$ cat src/rtl/vga_timing_gen_if.sv
// Pixel coordinate, strobe and sync bundle between the VGA timing generator
// and its consumers (image generator, connector pins).
interface vga_timing_gen_if;
   logic [10:0] o_x;
   logic [9:0]  o_y;
   logic        o_active;
   logic        o_pix_en;
   logic        o_frame_start;
   logic        o_hsync;
   logic        o_vsync;

   modport master (
      output o_x, o_y, o_active, o_pix_en, o_frame_start, o_hsync, o_vsync
   );

   modport slave (
      input o_x, o_y, o_active, o_pix_en, o_frame_start, o_hsync, o_vsync
   );
endinterface

$ cat src/rtl/vga_timing_gen.sv
// 640x480@60 VGA raster timing: pixel divider, h/v counters, registered
// coordinate decode and tick-clocked sync delay line.
module vga_timing_gen #(
   parameter int unsigned CLK_DIV    = 4,
   parameter int unsigned H_ACTIVE   = 640,
   parameter int unsigned H_FP       = 16,
   parameter int unsigned H_SYNC     = 96,
   parameter int unsigned H_BP       = 48,
   parameter int unsigned V_ACTIVE   = 480,
   parameter int unsigned V_FP       = 10,
   parameter int unsigned V_SYNC     = 2,
   parameter int unsigned V_BP       = 33,
   parameter int unsigned SYNC_DELAY = 1
) (
   input logic         i_clk,
   input logic         i_rst,
   vga_timing_gen_if.master vga
);

   localparam int unsigned H_TOTAL = H_ACTIVE + H_FP + H_SYNC + H_BP;
   localparam int unsigned V_TOTAL = V_ACTIVE + V_FP + V_SYNC + V_BP;
   localparam int unsigned DIV_W   = (CLK_DIV > 2) ? $clog2(CLK_DIV) : 1;
   localparam int unsigned H_W     = $clog2(H_TOTAL);
   localparam int unsigned V_W     = $clog2(V_TOTAL);
   localparam int unsigned SR_W    = (SYNC_DELAY == 0) ? 1 : SYNC_DELAY;
   localparam int unsigned X_W     = 11;
   localparam int unsigned Y_W     = 10;

   generate
      if (SYNC_DELAY > 4 || CLK_DIV < 2) begin : g_param_check
         $error("vga_timing_gen: SYNC_DELAY must be 0..4 and CLK_DIV must be >= 2");
      end
   endgenerate

   logic [DIV_W-1:0] div_q, div_d;
   logic [H_W-1:0]   h_q, h_d;
   logic [V_W-1:0]   v_q, v_d;
   logic [SR_W-1:0]  hs_sr_q, hs_sr_d;
   logic [SR_W-1:0]  vs_sr_q, vs_sr_d;
   logic [X_W-1:0]   x_q, x_d;
   logic [Y_W-1:0]   y_q, y_d;
   logic             active_q, active_d;
   logic             pix_en_q, pix_en_d;
   logic             fs_q, fs_d;
   logic             hsync_q, hsync_d;
   logic             vsync_q, vsync_d;

   logic tick_c, h_last_c, v_last_c, h_act_c, v_act_c, hs_raw_c, vs_raw_c;

   assign tick_c   = (div_q == DIV_W'(CLK_DIV - 1));
   assign h_last_c = (h_q == H_W'(H_TOTAL - 1));
   assign v_last_c = (v_q == V_W'(V_TOTAL - 1));
   assign h_act_c  = (h_q < H_W'(H_ACTIVE));
   assign v_act_c  = (v_q < V_W'(V_ACTIVE));
   assign hs_raw_c = !((h_q >= H_W'(H_ACTIVE + H_FP)) &&
                       (h_q <  H_W'(H_ACTIVE + H_FP + H_SYNC)));
   assign vs_raw_c = !((v_q >= V_W'(V_ACTIVE + V_FP)) &&
                       (v_q <  V_W'(V_ACTIVE + V_FP + V_SYNC)));

   // Next-state: counters and sync delay line advance only on the pixel tick
   always_comb begin
      div_d   = div_q + DIV_W'(1);
      h_d     = h_q;
      v_d     = v_q;
      hs_sr_d = hs_sr_q;
      vs_sr_d = vs_sr_q;
      if (tick_c) begin
         div_d = '0;
         if (h_last_c) begin
            h_d = '0;
            v_d = v_last_c ? '0 : v_q + V_W'(1);
         end else begin
            h_d = h_q + H_W'(1);
         end
         hs_sr_d = SR_W'({hs_sr_q, hs_raw_c});
         vs_sr_d = SR_W'({vs_sr_q, vs_raw_c});
      end

      x_d      = h_act_c ? X_W'(h_q) + X_W'(1) : '0;
      y_d      = v_act_c ? Y_W'(v_q) + Y_W'(1) : '0;
      active_d = h_act_c && v_act_c;
      pix_en_d = tick_c;
      fs_d     = tick_c && h_last_c && v_last_c;
      // Oldest delay stage feeds the pins; zero delay bypasses the line entirely
      hsync_d  = (SYNC_DELAY == 0) ? hs_raw_c : hs_sr_q[SR_W-1];
      vsync_d  = (SYNC_DELAY == 0) ? vs_raw_c : vs_sr_q[SR_W-1];
   end

   always_ff @(posedge i_clk) begin
      if (i_rst) begin
         div_q    <= '0;
         h_q      <= '0;
         v_q      <= '0;
         hs_sr_q  <= '1;
         vs_sr_q  <= '1;
         x_q      <= '0;
         y_q      <= '0;
         active_q <= 1'b0;
         pix_en_q <= 1'b0;
         fs_q     <= 1'b0;
         hsync_q  <= 1'b1;
         vsync_q  <= 1'b1;
      end else begin
         div_q    <= div_d;
         h_q      <= h_d;
         v_q      <= v_d;
         hs_sr_q  <= hs_sr_d;
         vs_sr_q  <= vs_sr_d;
         x_q      <= x_d;
         y_q      <= y_d;
         active_q <= active_d;
         pix_en_q <= pix_en_d;
         fs_q     <= fs_d;
         hsync_q  <= hsync_d;
         vsync_q  <= vsync_d;
      end
   end

   assign vga.o_x           = x_q;
   assign vga.o_y           = y_q;
   assign vga.o_active      = active_q;
   assign vga.o_pix_en      = pix_en_q;
   assign vga.o_frame_start = fs_q;
   assign vga.o_hsync       = hsync_q;
   assign vga.o_vsync       = vsync_q;

endmodule
$ cat src/flat_wrapper.sv
// flat-port wrapper written by rule: the top's interface ports become plain ports
module vga_timing_gen_flat 
#(
   parameter int unsigned CLK_DIV    = 4,
   parameter int unsigned H_ACTIVE   = 640,
   parameter int unsigned H_FP       = 16,
   parameter int unsigned H_SYNC     = 96,
   parameter int unsigned H_BP       = 48,
   parameter int unsigned V_ACTIVE   = 480,
   parameter int unsigned V_FP       = 10,
   parameter int unsigned V_SYNC     = 2,
   parameter int unsigned V_BP       = 33,
   parameter int unsigned SYNC_DELAY = 1
)
  (i_clk, i_rst, vga_o_x, vga_o_y, vga_o_active, vga_o_pix_en, vga_o_frame_start, vga_o_hsync, vga_o_vsync);
  vga_timing_gen_if vga_i ();
  input logic i_clk;
  input logic i_rst;
  output wire logic [$bits(vga_i.o_x)-1:0] vga_o_x;
  output wire logic [$bits(vga_i.o_y)-1:0] vga_o_y;
  output wire logic [$bits(vga_i.o_active)-1:0] vga_o_active;
  output wire logic [$bits(vga_i.o_pix_en)-1:0] vga_o_pix_en;
  output wire logic [$bits(vga_i.o_frame_start)-1:0] vga_o_frame_start;
  output wire logic [$bits(vga_i.o_hsync)-1:0] vga_o_hsync;
  output wire logic [$bits(vga_i.o_vsync)-1:0] vga_o_vsync;
  assign vga_o_x = vga_i.o_x;
  assign vga_o_y = vga_i.o_y;
  assign vga_o_active = vga_i.o_active;
  assign vga_o_pix_en = vga_i.o_pix_en;
  assign vga_o_frame_start = vga_i.o_frame_start;
  assign vga_o_hsync = vga_i.o_hsync;
  assign vga_o_vsync = vga_i.o_vsync;
  vga_timing_gen #(.CLK_DIV(CLK_DIV), .H_ACTIVE(H_ACTIVE), .H_FP(H_FP), .H_SYNC(H_SYNC), .H_BP(H_BP), .V_ACTIVE(V_ACTIVE), .V_FP(V_FP), .V_SYNC(V_SYNC), .V_BP(V_BP), .SYNC_DELAY(SYNC_DELAY)) u_core (.i_clk(i_clk), .i_rst(i_rst), .vga(vga_i));
endmodule
$ cat config.mk
export PLATFORM = asap7
export DESIGN_NAME = vga_timing_gen_flat
export DESIGN_NICKNAME = d
export VERILOG_FILES = /design/src/rtl/vga_timing_gen_if.sv /design/src/rtl/vga_timing_gen.sv /design/src/flat_wrapper.sv
export SDC_FILE = /design/constraint.sdc
export NUM_CORES = 1
export LEC_CHECK = 0
export BUFFER_PORTS_ARGS = -buffer_cell BUFx4_ASAP7_75t_R
export CORE_AREA = 1.5 1.5 7.6 13.8
export CORNER = WC
export CTS_CLUSTER_SIZE = 28
export DETAILED_ROUTE_END_ITERATION = 6
export DIE_AREA = 0 0 9.1 15.3
export SYNTH_ARGS = -nofsm -noshare
export SYNTH_HDL_FRONTEND = slang
export SYNTH_SLANG_ARGS = --single-unit
$ cat constraint.sdc
# times in ps, capacitances in fF
create_clock -name i_clk -period 1345 [get_ports i_clk]
set_input_delay 67.25 -clock i_clk [delete_from_list [all_inputs] [get_ports i_clk]]
set_output_delay 67.25 -clock i_clk [all_outputs]
set_load 1 [all_outputs]
==> results of run 1 <==
==> layout make-up <==
| class | instances | area share [%] |
|---|---|---|
| Clock buffer | 8 | 2.432 |
| Inverter | 42 | 4.943 |
| Multi-Input combinational cell | 144 | 38.49 |
| Sequential cell | 50 | 39.23 |
| Tap cell | 90 | 7.062 |
| Tie cell | 2 | 0.2354 |
| Timing Repair Buffer | 28 | 7.611 |
==> power by group through the flow <==
| stage | logic (mW) | clock network (mW) | registers (mW) |
|---|---|---|---|
| final | 0.00298 | 0.0198 | 0.0353 |
| after global routing | 0.00313 | 0.0213 | 0.0353 |
| after CTS | 0.00302 | 0.0204 | 0.0353 |
| after detailed placement | 0.00301 | 0 | 0.0367 |
| after global placement | 0.00301 | 0 | 0.0367 |
| after floorplan | 0.00255 | 0 | 0.0366 |
==> layout by cell type (no fill, tap or decap), drive strengths merged, types with 6 or more instances in the layout <==
master  count
AND2       13
INV        42
AND3       25
AO21        8
AOI21       7
OR2        10
OR3        15
OAI21       8
DFFHQN     50
NAND2      17
XNOR2       6
OR4         9
BUF        36
NOR2        7
==> cells by family (layout without fill, tap and decap cells) <==
family / Yosys count / in the layout / synth area share [%]
flip-flops: 50 / 50 / 45.37
buffers and inverters: 57 / 78 / 9.982
other: 1 / 2 / 0.1361
AND/OR/NAND/NOR: 106 / 106 / 30.22
XOR/XNOR: 9 / 9 / 4.583
AO/OA/AOI/OAI: 29 / 29 / 9.710
==> synth_stat cells, drive strengths merged <==
master and n:
TIELO 1, OA211 1, AND3 25, OR3 15, BUF 15, NOR3 1
AND4 3, AND2 13, OAI21 8, XOR2 3, XNOR2 6, OA21 5
AOI21 7, OR2 10, AND5 3, DFFHQN 50, OR4 9, AO21 8
INV 42, NAND2 17, OR5 3, NOR2 7
==> path summary, 6_finish.rpt <==
path | endpoint | slack (ps) | cells after the start
setup / recovery | u_core.v_q[0]$_SDFFE_PP0P_ | 827 | 5
hold reg to reg | u_core.vga.o_hsync$_SDFF_PP1_ | 72 | 1
setup reg to reg | u_core.v_q[0]$_SDFFE_PP0P_ | 827 | 5
hold / removal | u_core.v_q[5]$_SDFFE_PP0P_ | 20 | 2
==> worst max-delay path, delay by kind of cell, from the launching register on <==
kind,cells,cell delay [ps]
and+or+nand+nor,4,297
DFF,1,129
AOI/OAI and AO/OA,1,69
==> state kept, by name, summed over array words and instances, names as in the netlist <==
name / cells
u_core.div_q: 2
u_core.h_q: 10
u_core.hs_sr_q: 1
u_core.v_q: 10
u_core.vga.o_active: 1
u_core.vga.o_frame_start: 1
u_core.vga.o_hsync: 1
u_core.vga.o_pix_en: 1
u_core.vga.o_vsync: 1
u_core.vga.o_x: 11
u_core.vga.o_y: 10
u_core.vs_sr_q: 1
==> metal layers <==
metal	track usage, %	up-vias
M1	-	847
M2	8.842	1027
M3	9.529	68
M4	2.105	19
M5	2.031	0
M6	0	0
M7	0	-
==> metrics by stage <==
| step | std cells | util [%] | setup slack [ps] |
|---|---|---|---|
| 3_5_place_dp | 356 | 49.35 | 830.2 |
| 2_1_floorplan | 253 | - | 887.0 |
| 6_report | 364 | 50.58 | 827.0 |
| 4_1_cts | 364 | 50.58 | 825.5 |
| 5_1_grt | 364 | 50.58 | 810.8 |
| 3_3_place_gp | 356 | 49.35 | 834.7 |
==> summary.md, run 1 <==
| Metric | Value |
|---|---|
| Outcome | finished, final reports clean |
| Synth cell types | 28 |
| Initial DRC count | 32 |
| Post-layout total power | 58.04 uW |
| Worst setup skew after layout | 5.146 ps |
| TritonCTS clock tree | built |
| CP max stage delay | 129 ps |
| Routed Antenna Nets | 0 |
| I/O Pins | 28 |
| DIE AREA | 139.2 um^2 |
| Area Growth Syn to Fin | 15.65% |
| Setup-failing EPs final | 0 |
| HPWL Detailed | 362.5 um |
| Hold_buf cts | 0 |
| Clock transition at path regs | 40 ps |
| Final period utilization | 38.51% |
| Psw | 12.14 uW |
| Reg area | 14.58 um^2 |
| Final Cell Area | 37.16 um^2 |
| Final Hold Fails | 0 |
| M2 wire length | 190 um |
| DR vias | 1,961 |
| Global Route Usage Sum | 4.623% |
| Crit. Startpoint | u_core.h_q[0]$_SDFFE_PP0P_ |
| Peak Freq | 1.930 GHz |
| Chip Width | 9.100 um |
| Routability congestion estimate | 0.4935 |
| Switching Share | 20.92% |
| First-pass GRT wire length | 812 um |
| Vias in the first global route | 1,882 |
| Slowest-stage cell, CP | DFFHQNx1 |
| P_leak | 501.5 nW |
| Synth Area per Inst | 0.1275 um^2 |
| WS Path Type | reg2reg |
| Clock Tree Buf Depth | 2 |
| Minimum clock period | 518.0 ps |
| Reg power frac | 60.7% |
| CP startpoint kind | register |
| Reg-to-Reg Start | u_core.h_q[0]$_SDFFE_PP0P_ |
| Dpl cell area | 36.26 um^2 |
| Core area | 73.48 um^2 |
| Hold Crit Start | i_rst |
| Inserted Diodes | 0 |
| Top post-synthesis cells by area | DFFHQNx1 45%, AND3x1 6.5%, INVx1 5.7%, NAND2x1 4.6%, OR3x1 4.1% |
| Sequential area share after synthesis | 45.37% |
| CP endpoint kind | register |
| Row Count | 45 |
| Worst Path Arrival | 582 ps |
| Hold Crit Class | in2reg |
| Buffers on Ports | 27 |
| Gr ovfl total | 0 |
| Area share of the largest cell type after synthesis | 45.37% |
| Pwr dens | 1562 nW/um^2 |
| Routed WL | 483 um |
| Synth area leader | DFFHQNx1 |
| Final net count | 275 |
| Area of the multi-input gates | 14.30 um^2 |
| Fill cell count | 413 |
| Internal power | 45.39 uW |
| Least-Margin Pin Slew | 119.8 ps |
| Setup_tns | 0 ps |
| Flops & latches, synth | 50 |
| Drc violations | 0 |
| Routed vias/inst | 5.387 |
| Post-CTS resize count | 0 |
| Slew margin rel. | 62.58% |
| Most used cell, CP | OR5x1 |
| Slew Viols, Final | 0 |
| Uppermost routed layer | M5 |
| Die Ht | 15.30 um |
| Initial core utilization | 43.73% |
| Mapped Cells | 252 |
| M3 wire len | 240 um |
| Final Hold Slack | 20.22 ps |
| DR WL/cell | 1.327 um |
| CTS Sinks | 50 |
| Req. time, crit path | 1409 ps |
| Largest net degree at the start of global routing | 21 |
| DR pass1 iterations | 3 |
| Worst IR Drop VDD | 0.4788 mV |
| Max FO, Critical Path | 10 |
| Cell Area, Synth | 32.13 um^2 |
| Share of cells above drive strength 1 | 27.74% |
| YS warnings | 1 |
| Depth of the CTS H-tree | 2 |
| CTS buffer count | 5 |
| CP Cell Sequence | OR5x1 > OR5x1 > AO21x2 > NAND2x1 > AND3x2 |
| Clock power share | 34.1% |
| M4 wire length | 35 um |
| Post CTS Setup Buffer Count | 0 |
| Clock Latency Late Sink | 84 ps |
| CTS root buf | BUFx4 |
| Comb pwr share | 5.1% |
| Number of max-cap violations | 0 |
| RSZ-0062 raised after global routing | no |
Note: power is estimated with default switching activity, not from simulation.
==> run 2, diff against run 1 <==
--- a/config.mk
+++ b/config.mk
@@ -5,12 +5,14 @@
 export SDC_FILE = /design/constraint.sdc
 export NUM_CORES = 1
 export LEC_CHECK = 0
+export ABC_AREA = 1
 export BUFFER_PORTS_ARGS = -buffer_cell BUFx4_ASAP7_75t_R
-export CORE_AREA = 1.5 1.5 7.6 13.8
+export CORE_AREA = 1.5 1.5 7.8 14.1
 export CORNER = WC
 export CTS_CLUSTER_SIZE = 28
 export DETAILED_ROUTE_END_ITERATION = 6
-export DIE_AREA = 0 0 9.1 15.3
+export DIE_AREA = 0 0 9.3 15.6
+export PLACE_DENSITY = 0.66
 export SYNTH_ARGS = -nofsm -noshare
 export SYNTH_HDL_FRONTEND = slang
 export SYNTH_SLANG_ARGS = --single-unit
==> constraint.sdc (replaced) <==
# times in ps, capacitances in fF
create_clock -name i_clk -period 440 [get_ports i_clk]
set_input_delay 22 -clock i_clk [delete_from_list [all_inputs] [get_ports i_clk]]
set_output_delay 22 -clock i_clk [all_outputs]
set_load 1 [all_outputs]
==> run 2 against run 1 <==
Effect of this change: utilization up 0.81 points; worst hold slack about the same; clock-buffer cell count is 1 lower; critical path type unchanged; non-clock buffer count grew 5; final area increased by 7.6%; final cell count grew 5.8%; largest power group unchanged; worst setup slack got worse by 770 ps; sequential power rose to 3.0 times the previous value; register-to-register slack worse by 770 ps; critical path depth increased by 1; synthesized area grew 5.6%; global-route usage increased by 0.30 points.
==> summary.md, run 2 <==
| Metric | Value |
|---|---|
| I/O Pins | 28 |
| Flops & latches, synth | 50 |
| Routed vias/inst | 5.057 |
| Die Ht | 15.60 um |
| Clock Latency Late Sink | 82 ps |
| WS Path Type | reg2reg |
| Pwr dens | 4154 nW/um^2 |
| Vias in the first global route | 1,923 |
| Global Route Usage Sum | 4.926% |
| Req. time, crit path | 503 ps |
| Worst Path Arrival | 444 ps |
| Peak Freq | 2.620 GHz |
| Inserted Diodes | 0 |
| CTS Sinks | 50 |
| Max FO, Critical Path | 14 |
| YS warnings | 1 |
| CP Cell Sequence | NOR2x2 > INVx1 > NOR3x1 > NAND3x2 > NOR2x1 > NOR2x1 |
| Core area | 77.80 um^2 |
| Commonest non-fill, non-tap cell in the layout | INVx1 |
| Top-count cell post-synth | INVx1 |
| Slew margin rel. | 57.95% |
| Share of cells above drive strength 1 | 27.65% |
| Minimum clock period | 381.6 ps |
| Synth cell types | 32 |
| Initial core utilization | 43.63% |
| Worst R2R Path Depth | 6 |
| Routed Antenna Nets | 0 |
| Largest net degree at the start of global routing | 15 |
| Slowest-stage cell, CP | DFFHQNx1 |
| Row Count | 46 |
| Setup-failing EPs final | 0 |
| Top_reg_cell synth | DFFHQNx1 |
| TritonCTS clock tree | built |
| Number of max-cap violations | 0 |
| Final period utilization | 86.74% |
| Sequential area share after synthesis | 42.96% |
| Synth area leader | DFFHQNx1 |
| Final Hold Fails | 0 |
| First-pass GRT wire length | 883 um |
| Slew Viols, Final | 0 |
| Depth of the CTS H-tree | 2 |
| Gr ovfl total | 0 |
| HPWL Detailed | 455.9 um |
| Buffers on Ports | 27 |
| Least-Margin Pin Slew | 134.6 ps |
| Most used cell, CP | NOR2x1 |
| CP endpoint kind | register |
| DR vias | 1,947 |
| Clock transition at path regs | 38 ps |
| Async S/R FF share, synth | 0% |
| Final net count | 295 |
| Hold Crit Class | in2reg |
| CP max stage delay | 111 ps |
| Drc violations | 0 |
| P_leak | 519.9 nW |
| DR WL/cell | 1.423 um |
| Area Growth Syn to Fin | 17.78% |
| Core Util, Final | 51.39% |
| Cell Area, Synth | 33.94 um^2 |
| Routed WL | 548 um |
| Setup_tns | 0 ps |
| CTS root buf | BUFx4 |
| Most frequent cells in the layout | 52 x INVx1, 50 x DFFHQNx1, 33 x NOR2x1 |
| Hold Path Depth | 4 |
| DR pass1 iterations | 2 |
| Initial DRC count | 31 |
| Clock Tree Buf Depth | 2 |
| RSZ-0062 raised after global routing | no |
| Max FFs per register | 11 |
| Top post-synthesis cells by area | DFFHQNx1 43%, NOR2x1 8.5%, INVx1 6.7%, XOR2x2 6.6%, NAND2x1 5.7% |
| Outcome | finished, final reports clean |
| Worst IR Drop VDD | 1.432 mV |
| Top cells by count, synth | 52 x INVx1, 50 x DFFHQNx1, 33 x NOR2x1, 22 x NAND2x1, 14 x XOR2x2 |
| Area share of the largest cell type after synthesis | 42.96% |
| CP startpoint kind | register |
| Synth Area per Inst | 0.1326 um^2 |
| Worst setup skew after layout | 4.378 ps |
| DIE AREA | 145.1 um^2 |
| CTS buffer count | 5 |
| Chip Width | 9.300 um |
| Mapped Cells | 256 |
| Routability congestion estimate | 0.5017 |
[run 2: cell types whose count changed after synthesis, moves of 9 or more]
cell / before / now
OR2x2: 10 / 0
NOR2x1: 7 / 33
OR3x1: 15 / 4
BUFx2: 10 / 0
AND3x1: 24 / 6
XOR2x2: 3 / 14
INVx1: 42 / 52
OR4x1: 9 / 0
[run 2: worst paths after layout]
| path | start | endpoint | slack, ps |
|---|---|---|---|
| worst max register to register | u_core.h_q[8]$_SDFFE_PP0P_ | u_core.v_q[7]$_SDFFE_PP0P_ | 58 |
| worst min register to register | u_core.hs_sr_q$_SDFFE_PP1P_ | u_core.vga.o_hsync$_SDFF_PP1_ | 73 |
| worst max-delay path | u_core.h_q[8]$_SDFFE_PP0P_ | u_core.v_q[7]$_SDFFE_PP0P_ | 58 |
| worst min-delay path | i_rst | u_core.v_q[5]$_SDFFE_PP0P_ | 20 |
[run 2: cell families after synthesis]
family                 count (synthesis)  share of synthesized area [%]
other                                  1                         0.1289
flip-flops                            50                          42.96
AO/OA/AOI/OAI                         33                          11.38
AND/OR/NAND/NOR                       97                          29.55
XOR/XNOR                              14                          6.615
buffers and inverters                 61                          9.364
[run 2: power breakdown]
group / total, mW / internal [mW] / switching (mW)
clock: 0.0503 / 0.0196 / 0.0307
combinational: 0.00844 / 0.00326 / 0.00481
sequential: 0.107 / 0.106 / 0.000828
[run 2: worst max-delay path, delay by kind of cell (launching register included)]
kind                   cells  cell delay (ps)
DFF                        1              111
and+or+nand+nor            5              217
buffers and inverters      1               29
[run 2: final cells by class]
class / instances / area, um^2
fill: 429 / 37.82
multi-input combinational: 144 / 16.14
sequential: 50 / 14.58
timing repair buffer: 33 / 3.193
tap: 92 / 2.683
inverter: 57 / 2.639
clock buffer: 7 / 0.6561
tie: 2 / 0.08748
[run 2: layer usage]
layer  wire (um)  up-vias  track usage (%)
M5            24        0            2.356
M1             -      844                -
M6             0        0                0
M4            12       22           0.9190
M7             0        -                0
M3           351       59            13.07
M2           160     1022            6.956
[run 2: per-stage QoR]
step | std cells | worst slack [ps] | area [um^2] | power, mW | hold WS [ps]
floorplan | 257 | 98.42 | 33.99 | 0.1173 | 46.63
global placement | 375 | 60.62 | 39.10 | 0.1199 | 71.06
detailed placement | 375 | 61.55 | 39.10 | 0.1200 | 71.81
CTS | 385 | 57.06 | 39.98 | 0.1670 | 19.31
global route | 385 | 35.76 | 39.98 | 0.1702 | 20.28
finish | 385 | 58.36 | 39.98 | 0.1661 | 20.19
[run 2: repair_timing]
item,CTS,global route
setup buffers,0,0
hold buffers,3,0
endpoints found under the setup margin,0,0
endpoints found under the hold margin,6,0
gates resized for setup,0,0
==> run 3, diff against run 2 <==
--- a/config.mk
+++ b/config.mk
@@ -6,13 +6,12 @@
 export NUM_CORES = 1
 export LEC_CHECK = 0
 export ABC_AREA = 1
-export BUFFER_PORTS_ARGS = -buffer_cell BUFx4_ASAP7_75t_R
 export CORE_AREA = 1.5 1.5 7.8 14.1
 export CORNER = WC
 export CTS_CLUSTER_SIZE = 28
 export DETAILED_ROUTE_END_ITERATION = 6
 export DIE_AREA = 0 0 9.3 15.6
-export PLACE_DENSITY = 0.66
+export DONT_BUFFER_PORTS = 1
 export SYNTH_ARGS = -nofsm -noshare
 export SYNTH_HDL_FRONTEND = slang
 export SYNTH_SLANG_ARGS = --single-unit
==> run 3 against run 2 <==
Effect of this change: utilization fell by 3.5 points; combinational power fell by 19%; via count fell by 6.8%; first-iteration DRC count rose by 13%; worst setup slack got worse by 10 ps; worst hold slack got worse by 8.7 ps; non-clock buffer count fell by 27; critical endpoint is now u_core.v_q[9]$_SDFFE_PP0P_; largest power group unchanged; highest routed layer unchanged.
==> summary.md, run 3 (same netlist as run 2, synthesis figures left out) <==
| Metric | Value |
|---|---|
| CTS root buf | BUFx4 |
| Post-CTS resize count | 0 |
| Outcome | finished, final reports clean |
| Depth of the CTS H-tree | 2 |
| Gr ovfl total | 0 |
| TritonCTS clock tree | built |
| Most frequent cells in the layout | 52 x INVx1, 50 x DFFHQNx1, 33 x NOR2x1 |
| Buffers on Ports | 0 |
| DR vias | 1,814 |
| Clock Latency Late Sink | 83 ps |
| Die Ht | 15.60 um |
| Worst setup skew after layout | 5.055 ps |
| R2r setup slk | 48 ps |
| Clock transition at path regs | 39 ps |
| CP endpoint kind | register |
| DR WL/cell | 1.522 um |
| Clock power share | 30.6% |
| Row Count | 46 |
| Hold Crit Class | in2reg |
| Cell family with most CP delay | simple AND/OR/NAND/NOR gates |
| Internal power | 127.9 uW |
| Chip Width | 9.300 um |
| Clock Tree Buf Depth | 2 |
| Comb pwr share | 4.1% |
| Area Growth Syn to Fin | 9.666% |
| Final Hold Fails | 0 |
| Psw | 36.20 uW |
| Peak Freq | 2.551 GHz |
| Setup-failing EPs final | 0 |
| Pwr dens | 4420 nW/um^2 |
| Final Cell Area | 37.22 um^2 |
| CP max stage delay | 110 ps |
| Initial DRC count | 35 |
| Max FO, Critical Path | 14 |
| Global Route Usage Sum | 4.907% |
| Routed Antenna Nets | 0 |
| Reg power frac | 65.2% |
| M3 wire len | 342 um |
| Area of the multi-input gates | 16.14 um^2 |
| Dpl cell area | 36.35 um^2 |
| Max FFs per register | 11 |
| Slew Viols, Final | 0 |
| P_leak | 428.0 nW |
| CTS Sinks | 50 |
| Minimum clock period | 392.1 ps |
| Final net count | 268 |
| Reg area | 14.58 um^2 |
| CTS buffer count | 5 |
| Number of max-cap violations | 0 |
| Vias in the first global route | 1,838 |
| First-pass GRT wire length | 878 um |
| CP Cell Sequence | NOR2x2 > INVx1 > NOR3x1 > NAND3x2 > OAI21x1 > AOI21x1 > BUFx2 |
| RSZ-0062 raised after global routing | no |
| Final period utilization | 89.10% |
| DR pass1 iterations | 2 |
| Largest net degree at the start of global routing | 15 |
| Worst Path Arrival | 458 ps |
| Switching Share | 22.00% |
| Initial core utilization | 43.63% |
| Req. time, crit path | 506 ps |
| Worst IR Drop VDD | 1.498 mV |
| Inserted Diodes | 0 |
| Drc violations | 0 |
| Core area | 77.80 um^2 |
| I/O Pins | 28 |
| Slowest-stage cell, CP | DFFHQNx1 |
| Routability congestion estimate | 0.4867 |
| Uppermost routed layer | M5 |
| Fill cell count | 416 |
| Routed WL | 545 um |
| M2 wire length | 163 um |
| M4 wire length | 17 um |
| Buf+Inv Stages, Crit Path | 2 |
| DIE AREA | 145.1 um^2 |
| Setup_tns | 0 ps |
| Routed vias/inst | 5.067 |
| Commonest non-fill, non-tap cell in the layout | INVx1 |
| HPWL Detailed | 454.4 um |
| CP startpoint kind | register |
| Share of cells above drive strength 1 | 20.30% |
| WS Path Type | reg2reg |
| Slew margin rel. | 59.07% |
| Least-Margin Pin Slew | 131.0 ps |
run 3: cell count changes in the layout (fill, tap and decap cells not counted), sizes merged:
cell / previous run / this run
BUF: 40 / 13
run 3: path summary, 6_finish.rpt:
path | from | endpoint | cells past startpoint
setup / recovery | u_core.h_q[8]$_SDFFE_PP0P_ | u_core.v_q[9]$_SDFFE_PP0P_ | 7
setup reg to reg | u_core.h_q[8]$_SDFFE_PP0P_ | u_core.v_q[9]$_SDFFE_PP0P_ | 7
hold reg to reg | u_core.hs_sr_q$_SDFFE_PP1P_ | u_core.vga.o_hsync$_SDFF_PP1_ | 1
hold / removal | i_rst | u_core.v_q[2]$_SDFFE_PP0P_ | 3
run 3: metal layers:
metal  vias to the layer above  GRT usage (%)
M3                          53          12.53
M5                           0          2.103
M7                           -              0
M2                         947          7.527
M1                         790              -
M4                          24          1.142
M6                           0              0
run 3: tightest hold or removal path, delay by kind of cell:
kind | cells | cell delay, ps
buffers and inverters | 2 | 72
AOI/OAI and AO/OA | 1 | 22
run 3: cell type report:
type / instances / share of cell area (%)
clock buffer: 7 / 1.763
inverter: 57 / 7.090
multi-input combinational: 144 / 43.36
sequential: 50 / 39.17
tap: 92 / 7.207
tie: 2 / 0.2350
timing repair buffer: 6 / 1.175
run 3: what timing repair did:
item	in CTS	in global routing
setup buffers	0	0
hold buffers	3	0
endpoints found under the hold margin	34	0
run 3: through the flow:
stage / util (%) / worst slack, ps / hold WS (ps) / instances / power, mW
global placement: 46.72 / 66.88 / 17.64 / 348 / 0.1179
CTS: 47.84 / 45.26 / 11.82 / 358 / 0.1661
global route: 47.84 / 24.56 / 11.29 / 358 / 0.1692
floorplan: - / 98.42 / 46.63 / 257 / 0.1173
detailed placement: 46.72 / 60.85 / 16.62 / 348 / 0.1179
finish: 47.84 / 47.94 / 11.49 / 358 / 0.1645
run 3: power groups by stage:
stage | sequential (mW) | clock (mW) | combinational [mW]
floorplan | 0.112 | 0 | 0.00567
finish | 0.107 | 0.0504 | 0.00682
detailed placement | 0.112 | 0 | 0.00619
CTS | 0.107 | 0.0519 | 0.00701
global route | 0.107 | 0.0548 | 0.00724
global placement | 0.112 | 0 | 0.00619
